## src/rtl/instruction_fetch_stage.sv

```systemverilog
// Instruction fetch stage: PC register, IF/ID pipeline register and the redirect
// logic driven by the control-unit outputs of the instruction currently in ID.
module instruction_fetch_stage #(
  parameter int                    DATA_WIDTH = 32,
  parameter logic [DATA_WIDTH-1:0] RESET_PC   = 32'h0040_0000
) (
  input  logic                  clk,
  input  logic                  reset,
  output logic [DATA_WIDTH-1:0] instr_addr,
  input  logic [DATA_WIDTH-1:0] instr_rdata,
  input  logic                  stall,
  input  logic                  Jump,
  input  logic                  JAL,
  input  logic                  JRControl,
  input  logic                  BranchEQ,
  input  logic                  BranchNE,
  input  logic                  Zero,
  input  logic [DATA_WIDTH-1:0] rs_data,
  output logic [5:0]            OP,
  output logic [5:0]            funct,
  output logic [DATA_WIDTH-1:0] id_instr,
  output logic [DATA_WIDTH-1:0] id_pc_plus4,
  output logic                  id_valid,
  output logic [15:0]           flush_count,
  output logic                  misalign_err
);

  logic [DATA_WIDTH-1:0] pc;
  logic [DATA_WIDTH-1:0] pc_plus4;
  logic [DATA_WIDTH-1:0] jump_target;
  logic [DATA_WIDTH-1:0] branch_target;
  logic [DATA_WIDTH-1:0] target;
  logic                  redirect;
  logic                  branch_taken;

  assign instr_addr = pc;
  assign pc_plus4   = pc + DATA_WIDTH'(4);
  assign OP         = id_instr[31:26];
  assign funct      = id_instr[5:0];

  assign jump_target   = {id_pc_plus4[DATA_WIDTH-1:28], id_instr[25:0], 2'b00};
  assign branch_target = id_pc_plus4
                       + {{(DATA_WIDTH-18){id_instr[15]}}, id_instr[15:0], 2'b00};
  assign branch_taken  = (BranchEQ & Zero) | (BranchNE & ~Zero);

  // Bubbles are gated by id_valid, so a NOP's decode can never redirect.
  always_comb begin
    redirect = 1'b0;
    target   = '0;
    if (id_valid) begin
      if (JRControl) begin
        redirect = 1'b1;
        target   = rs_data;
      end else if (Jump || JAL) begin
        redirect = 1'b1;
        target   = jump_target;
      end else if (branch_taken) begin
        redirect = 1'b1;
        target   = branch_target;
      end
    end
  end

  always_ff @(posedge clk or negedge reset) begin
    if (!reset) begin
      pc           <= RESET_PC;
      id_instr     <= '0;
      id_pc_plus4  <= '0;
      id_valid     <= 1'b0;
      flush_count  <= '0;
      misalign_err <= 1'b0;
    end else if (stall) begin
      // rs_data/Zero may be stale while stalled, so redirects wait for release.
      pc           <= pc;
    end else if (redirect) begin
      pc           <= {target[DATA_WIDTH-1:2], 2'b00};
      id_instr     <= '0;
      id_pc_plus4  <= '0;
      id_valid     <= 1'b0;
      if (flush_count != 16'hFFFF) flush_count <= flush_count + 16'd1;
      if (target[1:0] != 2'b00) misalign_err <= 1'b1;
    end else begin
      pc           <= pc_plus4;
      id_instr     <= instr_rdata;
      id_pc_plus4  <= pc_plus4;
      id_valid     <= 1'b1;
    end
  end

endmodule

```

## config.mk

```make
export PLATFORM = asap7
export DESIGN_NAME = instruction_fetch_stage
export DESIGN_NICKNAME = d
export VERILOG_FILES = /design/src/rtl/instruction_fetch_stage.sv
export SDC_FILE = /design/constraint.sdc
export NUM_CORES = 1
export LEC_CHECK = 0
export BUFFER_PORTS_ARGS = -buffer_cell BUFx2_ASAP7_75t_R
export CORE_MARGIN = 1
export CORE_UTILIZATION = 25
export CORNER = TC
export DETAILED_ROUTE_END_ITERATION = 6
export PLACE_DENSITY_LB_ADDON = 0.3
export SLEW_MARGIN = 20
export SYNTH_ARGS = -nofsm -noshare
export SYNTH_HDL_FRONTEND = slang
export SYNTH_SLANG_ARGS = --single-unit
```

## constraint.sdc

```tcl
# times in ps, capacitances in fF
create_clock -name clk -period 550 [get_ports clk]
set_input_delay 27.5 -clock clk [delete_from_list [all_inputs] [get_ports clk]]
set_output_delay 27.5 -clock clk [all_outputs]
set_load 5 [all_outputs]
```

==> summary.md, run 1 <==
| Metric | Value |
|---|---|
| CTS tree | built |
| Yosys warning count | 1 |
| Most frequent cells in the layout | BUFx2 (227), INVx1 (123), AO21x1 (112), DFFASRHQNx1 (110), TIEHIx1 (110) |
| Asr flop ratio synth | 1.00 |
| Detailed Place HPWL | 2.96 mm |
| Headroom to the max-slew limit | 0.255 |
| Synth Instances | a little under 1000 |
| Slew @ Worst Pin | between 200 and 250 ps |
| CP max stage delay | about 85 ps |
| Setup violators final | 0 |
| Required @ worst endpoint | 594 ps |
| Most used cell, CP | OR5x1 |
| GRT overflow | 0 |
| HP Class | input port to asynchronous set/reset pin |
| Max IR drop VDD | about 1.7 mV |
| DR DRC count | 0 |
| Clock tree buffer depth | 2 |
| # nets final | roughly 1300 |
| Hold WS | -0.676 ps |
| Gates resized, CTS repair | 0 |
| Slew Limit Fails | 0 |
| Netlist cell types | 45 |
| ANT nets after route | 0 |
| Status | finished, violations left |
| H-tree levels | 3 |
| Worst Path Arrival | 566 ps |
| Chip width | 24.5 um |
| Syn avg cell area | between 0.1 and 0.15 um2 |
| Critical Path Start Type | register |
| Total Routing Usage GR | 0.0787 |
| Total core area | between 400 and 500 um2 |
| Seq/Total Area, Yosys | 0.330 |
| Clock Latency Late Sink | just under 60 ps |
| Crit path max fanout | 10 |
| Share of layout cells above drive strength 1 | 0.358 |
| Largest net degree at the start of global routing | between 90 and 100 |
| CP bufs+invs | 0 |
| Total CTS buffers | 9 |
| Area growth, synth to finish | 18.9% |
| Mapped Area | 126 um2 |
| CP max stage cell | OR5x1 |
| Area contributors post-synth | DFFASRHQNx1 (33%), AO21x1 (7.8%), XNOR2x2 (6.5%) |
| Drt total wl | between 3 and 4 mm |
| Fmax achieved | 1.92 GHz |
| Die area | between 500 and 600 um2 |
| Final period util | 0.949 |
| Wire length per cell | around 2.8 um |
| Antenna Cells | 0 |
| Area leader, netlist | DFFASRHQNx1 |
| Site row count | between 80 and 90 |
| RSZ-0062 raised after global routing | no |
| First-pass GRT wire length | roughly 5.7 mm |
| Clock sink count | 110 |
| Port Buffers | between 150 and 200 |
| Drt initial violations | 266 |
| DR vias | approximately 11000 |
| Leak | roughly 110 nW |
| Final Hold Fails | 1 |
| Worst Skew | 4.44 ps |
| Vias in the first global route | 9648 |
| Critical Path End Type | register |
| Setup TNS Final | 0 ps |
| Via/cell ratio | approximately 7.5 |
| Most used DFF post-synth | DFFASRHQNx1 |
| Violated checks | hold timing |
| Tot Pwr | between 1 and 1.5 mW |
| I/O pins | between 150 and 200 |
| Worst-path clk slew | around 22 ps |
| Most common cell after layout, fill and taps aside | BUFx2 |
| Critical path class | register to register |
| Post-synthesis register bit count | between 100 and 150 |
| R2R Setup Slk | about 28 ps |
| Initial Util | 0.255 |
| Family with the most delay on the worst path | simple AND/OR/NAND/NOR gates |
| Tmin final | 522 ps |
| Root buf cell | BUFx8 |
| Pwr Density | 7010 nW/um2 |
| CP Cell Sequence | OR5x1 -> OR4x2 -> OR5x1 -> OR4x1 -> OR3x2 -> OR2x6 -> OA21x2 -> AO21x1 -> OAI21x1 |
| Yosys top cell area share | 0.330 |
| Height of the die | ~24 um |
| Pre-antenna DRT Iters | 4 |
| Max Cap Viol | 0 |
| Final GP Congestion | between 0.5 and 0.6 |
## metrics by stage
| step | std cells | worst slack, ps | util | hold WS [ps] | area (um2) |
|---|---|---|---|---|---|
| after floorplan | 1100 | 60.4 | - | 0.832 | 131 |
| after global placement | 1383 | 36.1 | 0.292 | 56.3 | 145 |
| after detailed placement | 1383 | 30.8 | 0.292 | 55.3 | 145 |
| after CTS | 1434 | 32.9 | 0.303 | 1.46 | 150 |
| after global routing | 1434 | 21.2 | 0.303 | 0.333 | 150 |
| final | 1434 | 28.1 | 0.303 | -0.676 | 150 |
## cell type report
cell class | instances | area (um2)
Tie cell | 114 | 4.99
Clock buffer | 11 | 1.95
Sequential cell | 110 | 41.7
Inverter | 124 | 5.44
Tap cell | 164 | 4.78
Clock inverter | 5 | 0.802
Fill cell | 2413 | 346
Multi-Input combinational cell | 664 | 72.6
Timing Repair Buffer | 242 | 18.0
## cell families (layout without fill, tap and decap cells)
| group | count (synthesis) | after routing | synth area share |
|---|---|---|---|
| AND/OR/NAND/NOR | 285 | 285 | 0.207 |
| AO/OA/AOI/OAI | 304 | 304 | 0.272 |
| adder cells (fa/ha/maj) | 4 | 4 | 0.00473 |
| flip-flops | 110 | 110 | 0.330 |
| buffers and inverters | 212 | 382 | 0.0949 |
| XOR/XNOR | 71 | 71 | 0.0903 |
| other | 2 | 114 | 0.000692 |
## state kept, by name (all words and copies together) (netlist names)
register / count
id_pc_plus4: 30
flush_count: 16
misalign_err: 1
id_valid: 1
id_instr: 32
instr_addr: 30
## worst reg2reg max path, stage by stage, from the launching register on
cell and delay (ps):
DFFASRHQNx1 75, OR5x1 74, OR4x2 59, OR5x1 85
OR4x1 70, OR3x2 51, OR2x6 33, OA21x2 25
AO21x1 25, OAI21x1 9
## synth_stat cells, types with 4 or more instances
cell	instances
AND2x2	19
AND3x1	70
AND4x1	16
AND5x1	4
AO21x1	113
AO221x1	27
AO22x1	14
AO31x2	4
AO32x1	13
AOI211x1	7
AOI21x1	11
BUFx2	85
DFFASRHQNx1	110
INVx1	124
NAND2x1	45
NOR2x1	37
OA211x2	13
OA21x2	48
OAI21x1	35
OAI22x1	4
OR2x2	26
OR3x1	31
OR4x1	19
OR5x1	13
XNOR2x2	51
XOR2x2	18
## repair_timing
item,CTS,global route
hold buffers,35,0
setup buffers,0,0
hold endpoints to repair,48,0
## layer usage
layer / wire length (um) / track usage / share of wire
M7: 0 / 0 / 0
M6: 0 / 0 / 0
M5: 160 / 0.0226 / 0.040
M4: 342 / 0.0230 / 0.086
M3: 1900 / 0.157 / 0.48
M2: 1560 / 0.181 / 0.39
## final timing paths
| check | start | endpoint | cells past startpoint |
|---|---|---|---|
| worst max-delay path | instr_addr[4] | instr_addr[31] | 9 |
| worst min-delay path | reset | instr_addr[16] | 2 |
| min in group clk | stall | id_valid | 3 |
| max in group asynchronous | reset | id_pc_plus4[30] | 3 |
| worst max register to register | instr_addr[4] | instr_addr[31] | 9 |
| worst min register to register | misalign_err | misalign_err | 2 |
## power by group
group,internal [mW],switching [mW]
Clock,0.0766,0.0964
Combinational,0.236,0.315
Sequential,0.253,0.0756
Power figures use the tool's default switching activity.
==> run 2, diff against run 1 <==
clock period = 545 ps   (was 550 ps; I/O delays follow)
==> run 2 against run 1 <==
  * The run now ends clean
  * Count of clock-buffer cells in the layout fell by 2
  * Critical path depth unchanged
  * Clock power fell by 4%
  * Sequential cell count is the same
  * Highest routed layer unchanged
==> summary.md, run 2 (synthesized netlist as in run 1, its figures left out) <==
| Metric | Value |
|---|---|
| Clock Latency Late Sink | between 60 and 70 ps |
| Die area | 599 um2 |
| DR DRC count | 0 |
| Worst Skew | between 5 and 6 ps |
| Drt total wl | 4.00 mm |
| Detailed Place HPWL | between 2 and 3 mm |
| Total CTS buffers | 9 |
| Total Routing Usage GR | 0.0798 |
| Slew Limit Fails | 0 |
| # nets final | 1345 |
| Status | finished, final reports clean |
| Tot Pwr | about 1.1 mW |
| Share of layout cells above drive strength 1 | 0.361 |
| CP max stage delay | 88 ps |
| ANT nets after route | 0 |
| Worst-path clk slew | ~22 ps |
| CTS tree | built |
| Largest net degree at the start of global routing | 58 |
| Critical Path Start Type | register |
| HP Class | input port to register |
| CP Cell Sequence | OR5x1 -> OR4x2 -> OR5x1 -> OR4x1 -> OR3x2 -> OR2x6 -> OA21x2 -> AO21x1 -> OAI21x1 |
| Most common cell after layout, fill and taps aside | BUFx2 |
| Post-route insts no fill | ~1400 |
| I/O pins | 199 |
| Port Buffers | between 150 and 200 |
| HP Start | rs_data[20] |
| Total core area | 496 um2 |
| Dpl cells | approximately 1400 |
| Vias in the first global route | roughly 9800 |
| Worst Setup SP | instr_addr[4] |
| Internal power | around 0.56 mW |
| Max IR drop VDD | 2.01 mV |
| Pre-CTS setup slack | between 20 and 30 ps |
| Reg2Reg Launch Point | instr_addr[4] |
| Slew @ Worst Pin | about 170 ps |
| Final worst slack | 22.9 ps |
| DR vias | about 11000 |
| Headroom to the max-slew limit | 0.458 |
| Layout Utilization | 0.304 |
| Height of the die | 24.5 um |
| Fmax achieved | around 1.9 GHz |
| Required @ worst endpoint | between 500 and 600 ps |
| Clock tree buffer depth | 2 |
| Via/cell ratio | 7.50 |
| Wire length per cell | between 2 and 3 um |
| Final period util | 0.958 |
| Final Hold Fails | 0 |
| Setup violators final | 0 |
| Most used cell, CP | OR5x1 |
| Largest Register | id_instr |
| Site row count | between 80 and 90 |
| CP max stage cell | OR5x1 |
| Tmin final | around 520 ps |
| Pre-antenna DRT Iters | 4 |
| Sequential share of power | 0.311 |
| Antenna Cells | 0 |
| RSZ-0062 raised after global routing | no |
| Chip width | 24.5 um |
| Worst Path Arrival | about 570 ps |
| Clock power frac | 0.157 |
| Final GP Congestion | between 0.5 and 0.6 |
| Largest register FFs | 32 |
| Pwr Density | between 7000 and 8000 nW/um2 |
| Setup TNS Final | 0 ps |
| DP Area | around 150 um2 |
| Gates resized, CTS repair | 0 |
| Critical path class | register to register |
| Gate power share | 0.532 |
| P_sw | 0.495 mW |
| Clock sink count | 110 |
| Root buf cell | BUFx8 |
| Area growth, synth to finish | 19.3% |
| Max Cap Viol | 0 |
| Most frequent cells in the layout | BUFx2 (229), INVx1 (123), AO21x1 (112), DFFASRHQNx1 (110), TIEHIx1 (110) |
| Drt initial violations | about 300 |
| First-pass GRT wire length | roughly 5.8 mm |
| GRT overflow | 0 |
| H-tree levels | 3 |
| Initial Util | 0.255 |
| Leak | ~110 nW |
| Hold WS | between 6 and 7 ps |
| Net Sw Frac | 0.468 |
| Final Cell Area | 151 um2 |
| Crit path max fanout | 10 |
| Critical Path End Type | register |
==> run 2: cell count changes in the layout (fill, tap and decap cells not counted), sizes merged <==
cell | previous run | this run
BUF | 253 | 257
INV | 128 | 130
==> run 2: cell type report <==
class / count / area, um2
tie cells: 114 / 4.99
flip-flops and latches: 110 / 41.7
multi-input cells: 664 / 72.6
clock inverters: 7 / 1.02
repair buffers: 248 / 18.6
well taps: 164 / 4.78
inverters: 124 / 5.44
fillers: 2427 / 345
clock buffers: 9 / 1.57
==> run 2: what timing repair did <==
item / CTS / global route
hold buffers: 35 / 2
setup buffers: 0 / 0
hold endpoints to repair: 50 / 17
==> run 2: path summary, 6_finish.rpt <==
path	endpoint	slack [ps]	cells past startpoint
setup / recovery	instr_addr[31]	23	9
setup reg to reg	instr_addr[31]	23	9
min in group asynchronous	instr_addr[16]	15	4
hold / removal	instr_addr[20]	6	3
hold reg to reg	misalign_err	71	2
max in group asynchronous	id_pc_plus4[27]	426	5
==> run 2: routing by layer <==
metal  track usage  wire length, um  vias to the layer above
M1               -                -                     3877
M2           0.185             1590                     6061
M3           0.156             1880                      711
M4          0.0223              349                      145
M5          0.0272              184                        0
M6               0                0                        0
M7               0                0                        -
==> run 2: critical path, delay by kind of cell, from the launching register on <==
kind	cells	cell delay (ps)
AOI/OAI and AO/OA	3	57
DFF	1	73
and+or+nand+nor	6	367
==> run 2: power by group through the flow <==
stage | registers (mW) | clock network [mW] | logic, mW
after floorplan | 0.305 | 0 | 0.463
after global placement | 0.334 | 0 | 0.558
after detailed placement | 0.334 | 0 | 0.559
after CTS | 0.328 | 0.170 | 0.565
after global routing | 0.334 | 0.177 | 0.588
final | 0.329 | 0.166 | 0.563
==> run 3, diff against run 2 <==
CORE_ASPECT_RATIO = 1.1   (was unset)
MAX_ROUTING_LAYER = M5   (was unset)
==> run 3 against run 2 <==
  * Sequential power increased by 1%
  * Via count decreased by 0.77%
  * Critical path depth unchanged
  * Register-to-register slack improved by 43 ps
  * Utilization decreased by 0.29 points
  * Clock power about the same
  * First-iteration DRC count increased by 19%
  * Sequential cell count unchanged
  * Wire length increased by 0.97%
  * Non-clock buffer count decreased by 1
  * Die area about the same
  * Setup slack improved by 43 ps
  * Critical path type unchanged
  * Largest power group unchanged
==> summary.md, run 3 (synthesized netlist as in run 1, its figures left out) <==
| Metric | Value |
|---|---|
| Status | finished, final reports clean |
| Fmax achieved | between 2 and 2.5 GHz |
| Detailed Place HPWL | 3.04 mm |
| ANT nets after route | 0 |
| Worst-path clk slew | roughly 26 ps |
| Wire length per cell | about 2.8 um |
| Largest net degree at the start of global routing | between 90 and 100 |
| Post-route insts no fill | between 1000 and 1500 |
| Initial Util | 0.252 |
| Clock tree buffer depth | 2 |
| I/O pins | 199 |
| Total CTS buffers | 9 |
| Crit path max fanout | 7 |
| DR vias | 10700 |
| Worst Path Arrival | about 520 ps |
| Setup Fix Bufs, Post-CTS | 0 |
| RR Endpoint | instr_addr[31] |
| Drt initial violations | approximately 350 |
| Setup TNS Final | 0 ps |
| Vias in the first global route | about 9900 |
| Final GP Congestion | roughly 0.65 |
| RSZ-0062 raised after global routing | no |
| Critical Path Start Type | register |
| Leak | 109 nW |
| Critical Path End Type | register |
| Worst Setup SP | instr_addr[12] |
| HP Class | input port to register |
| Chip width | approximately 23 um |
| Dpl cells | approximately 1400 |
| Clock Latency Late Sink | between 60 and 70 ps |
| Height of the die | 25.6 um |
| Required @ worst endpoint | 587 ps |
| DR DRC count | 0 |
| Drt total wl | 4.04 mm |
| Root buf cell | BUFx8 |
| Via/cell ratio | 7.39 |
| HP Start | rs_data[24] |
| Largest Register | id_instr |
| Final period util | 0.878 |
| Crit path to | instr_addr[31] |
| Max IR drop VDD | ~1.5 mV |
| # nets final | roughly 1300 |
| Final Hold Fails | 0 |
| Clock sink count | 110 |
| Site row count | between 80 and 90 |
| Total Routing Usage GR | 0.104 |
| Total core area | between 500 and 600 um2 |
| Pwr Density | 7000 nW/um2 |
| R2R depth | 9 |
| Most frequent cells in the layout | BUFx2 (230), INVx1 (123), AO21x1 (112), DFFASRHQNx1 (110), TIEHIx1 (110) |
| CTS tree | built |
| H-tree levels | 3 |
| Die area | roughly 600 um2 |
| Setup violators final | 0 |
| Largest register FFs | 32 |
| Worst Skew | 6.18 ps |
| Most common cell after layout, fill and taps aside | BUFx2 |
| Slew Limit Fails | 0 |
| Max Cap Viol | 0 |
| Critical path class | register to register |
| First-pass GRT wire length | approximately 5.8 mm |
| GRT overflow | 0 |
| Share of layout cells above drive strength 1 | 0.361 |
| R2R Setup Slk | roughly 66 ps |
| Slew @ Worst Pin | between 200 and 250 ps |
| Pre-antenna DRT Iters | 4 |
| Antenna Cells | 0 |
| Port Buffers | about 190 |
| Reg2Reg Launch Point | instr_addr[12] |
| Headroom to the max-slew limit | 0.346 |
| Area growth, synth to finish | 19.6% |
| Tmin final | between 400 and 500 ps |
-- run 3: cell count changes in the layout (fill, tap and decap cells not counted) --
cell / delta
BUFx16f: -1
BUFx2: +1
BUFx3: -1
BUFx6f: +1
CKINVDCx6p67: +1
CKINVDCx8: +1
INVx4: -1
INVx5: -1
INVx8: -1
-- run 3: cell type report --
cell class,count,area [um2]
well taps,174,5.07
flip-flops and latches,110,41.7
multi-input cells,664,72.6
clock inverters,6,1.36
clock buffers,10,1.65
tie cells,114,4.99
repair buffers,247,18.4
fillers,2434,351
inverters,124,5.44
-- run 3: power by group --
group | switching, mW | internal [mW]
registers | 0.0779 | 0.255
clock network | 0.100 | 0.0676
logic | 0.318 | 0.239
-- run 3: worst min path at each step --
stage / endpoint / slack (ps) / depth (start not counted)
5_1_grt: instr_addr[21] / 0.009 / 3
6_report: instr_addr[24] / 3 / 3
4_1_cts: id_instr[13] / 0.06 / 2
3_5_place_dp: id_valid / 50 / 2
3_3_place_gp: id_valid / 49 / 2
2_1_floorplan: instr_addr[22] / 0.6 / 0
-- run 3: repair_timing --
action	CTS	global route
hold buffers	35	2
resized for setup	0	0
endpoints found under the hold margin	75	13
-- run 3: stage by stage --
stage | setup slack, ps | total power [mW] | utilization | instance area [um2] | hold WS (ps)
3_3_place_gp | 68.4 | 0.892 | 0.290 | 145 | 49.3
2_1_floorplan | 55.4 | 0.768 | - | 131 | 0.582
4_1_cts | 65.7 | 1.07 | 0.301 | 151 | 0.0639
6_report | 66.3 | 1.06 | 0.301 | 151 | 3.24
3_5_place_dp | 64.4 | 0.893 | 0.290 | 145 | 49.6
5_1_grt | 55.1 | 1.10 | 0.301 | 151 | 0.00866
-- run 3: critical path: stages (launching register included) --
cell	delay, ps
DFFASRHQNx1	79
OR5x1	56
OR4x2	50
OR5x1	72
OR4x1	60
OR3x2	50
OR2x6	33
OA21x2	24
AO21x1	25
OAI21x1	9
-- run 3: metal layers --
layer	vias up	global-route usage	wire, um
M1	3876	-	-
M2	6034	0.175	1570
M3	654	0.166	1990
M4	147	0.0171	287
M5	0	0.0295	194
M6	0	-	0
M7	-	-	0
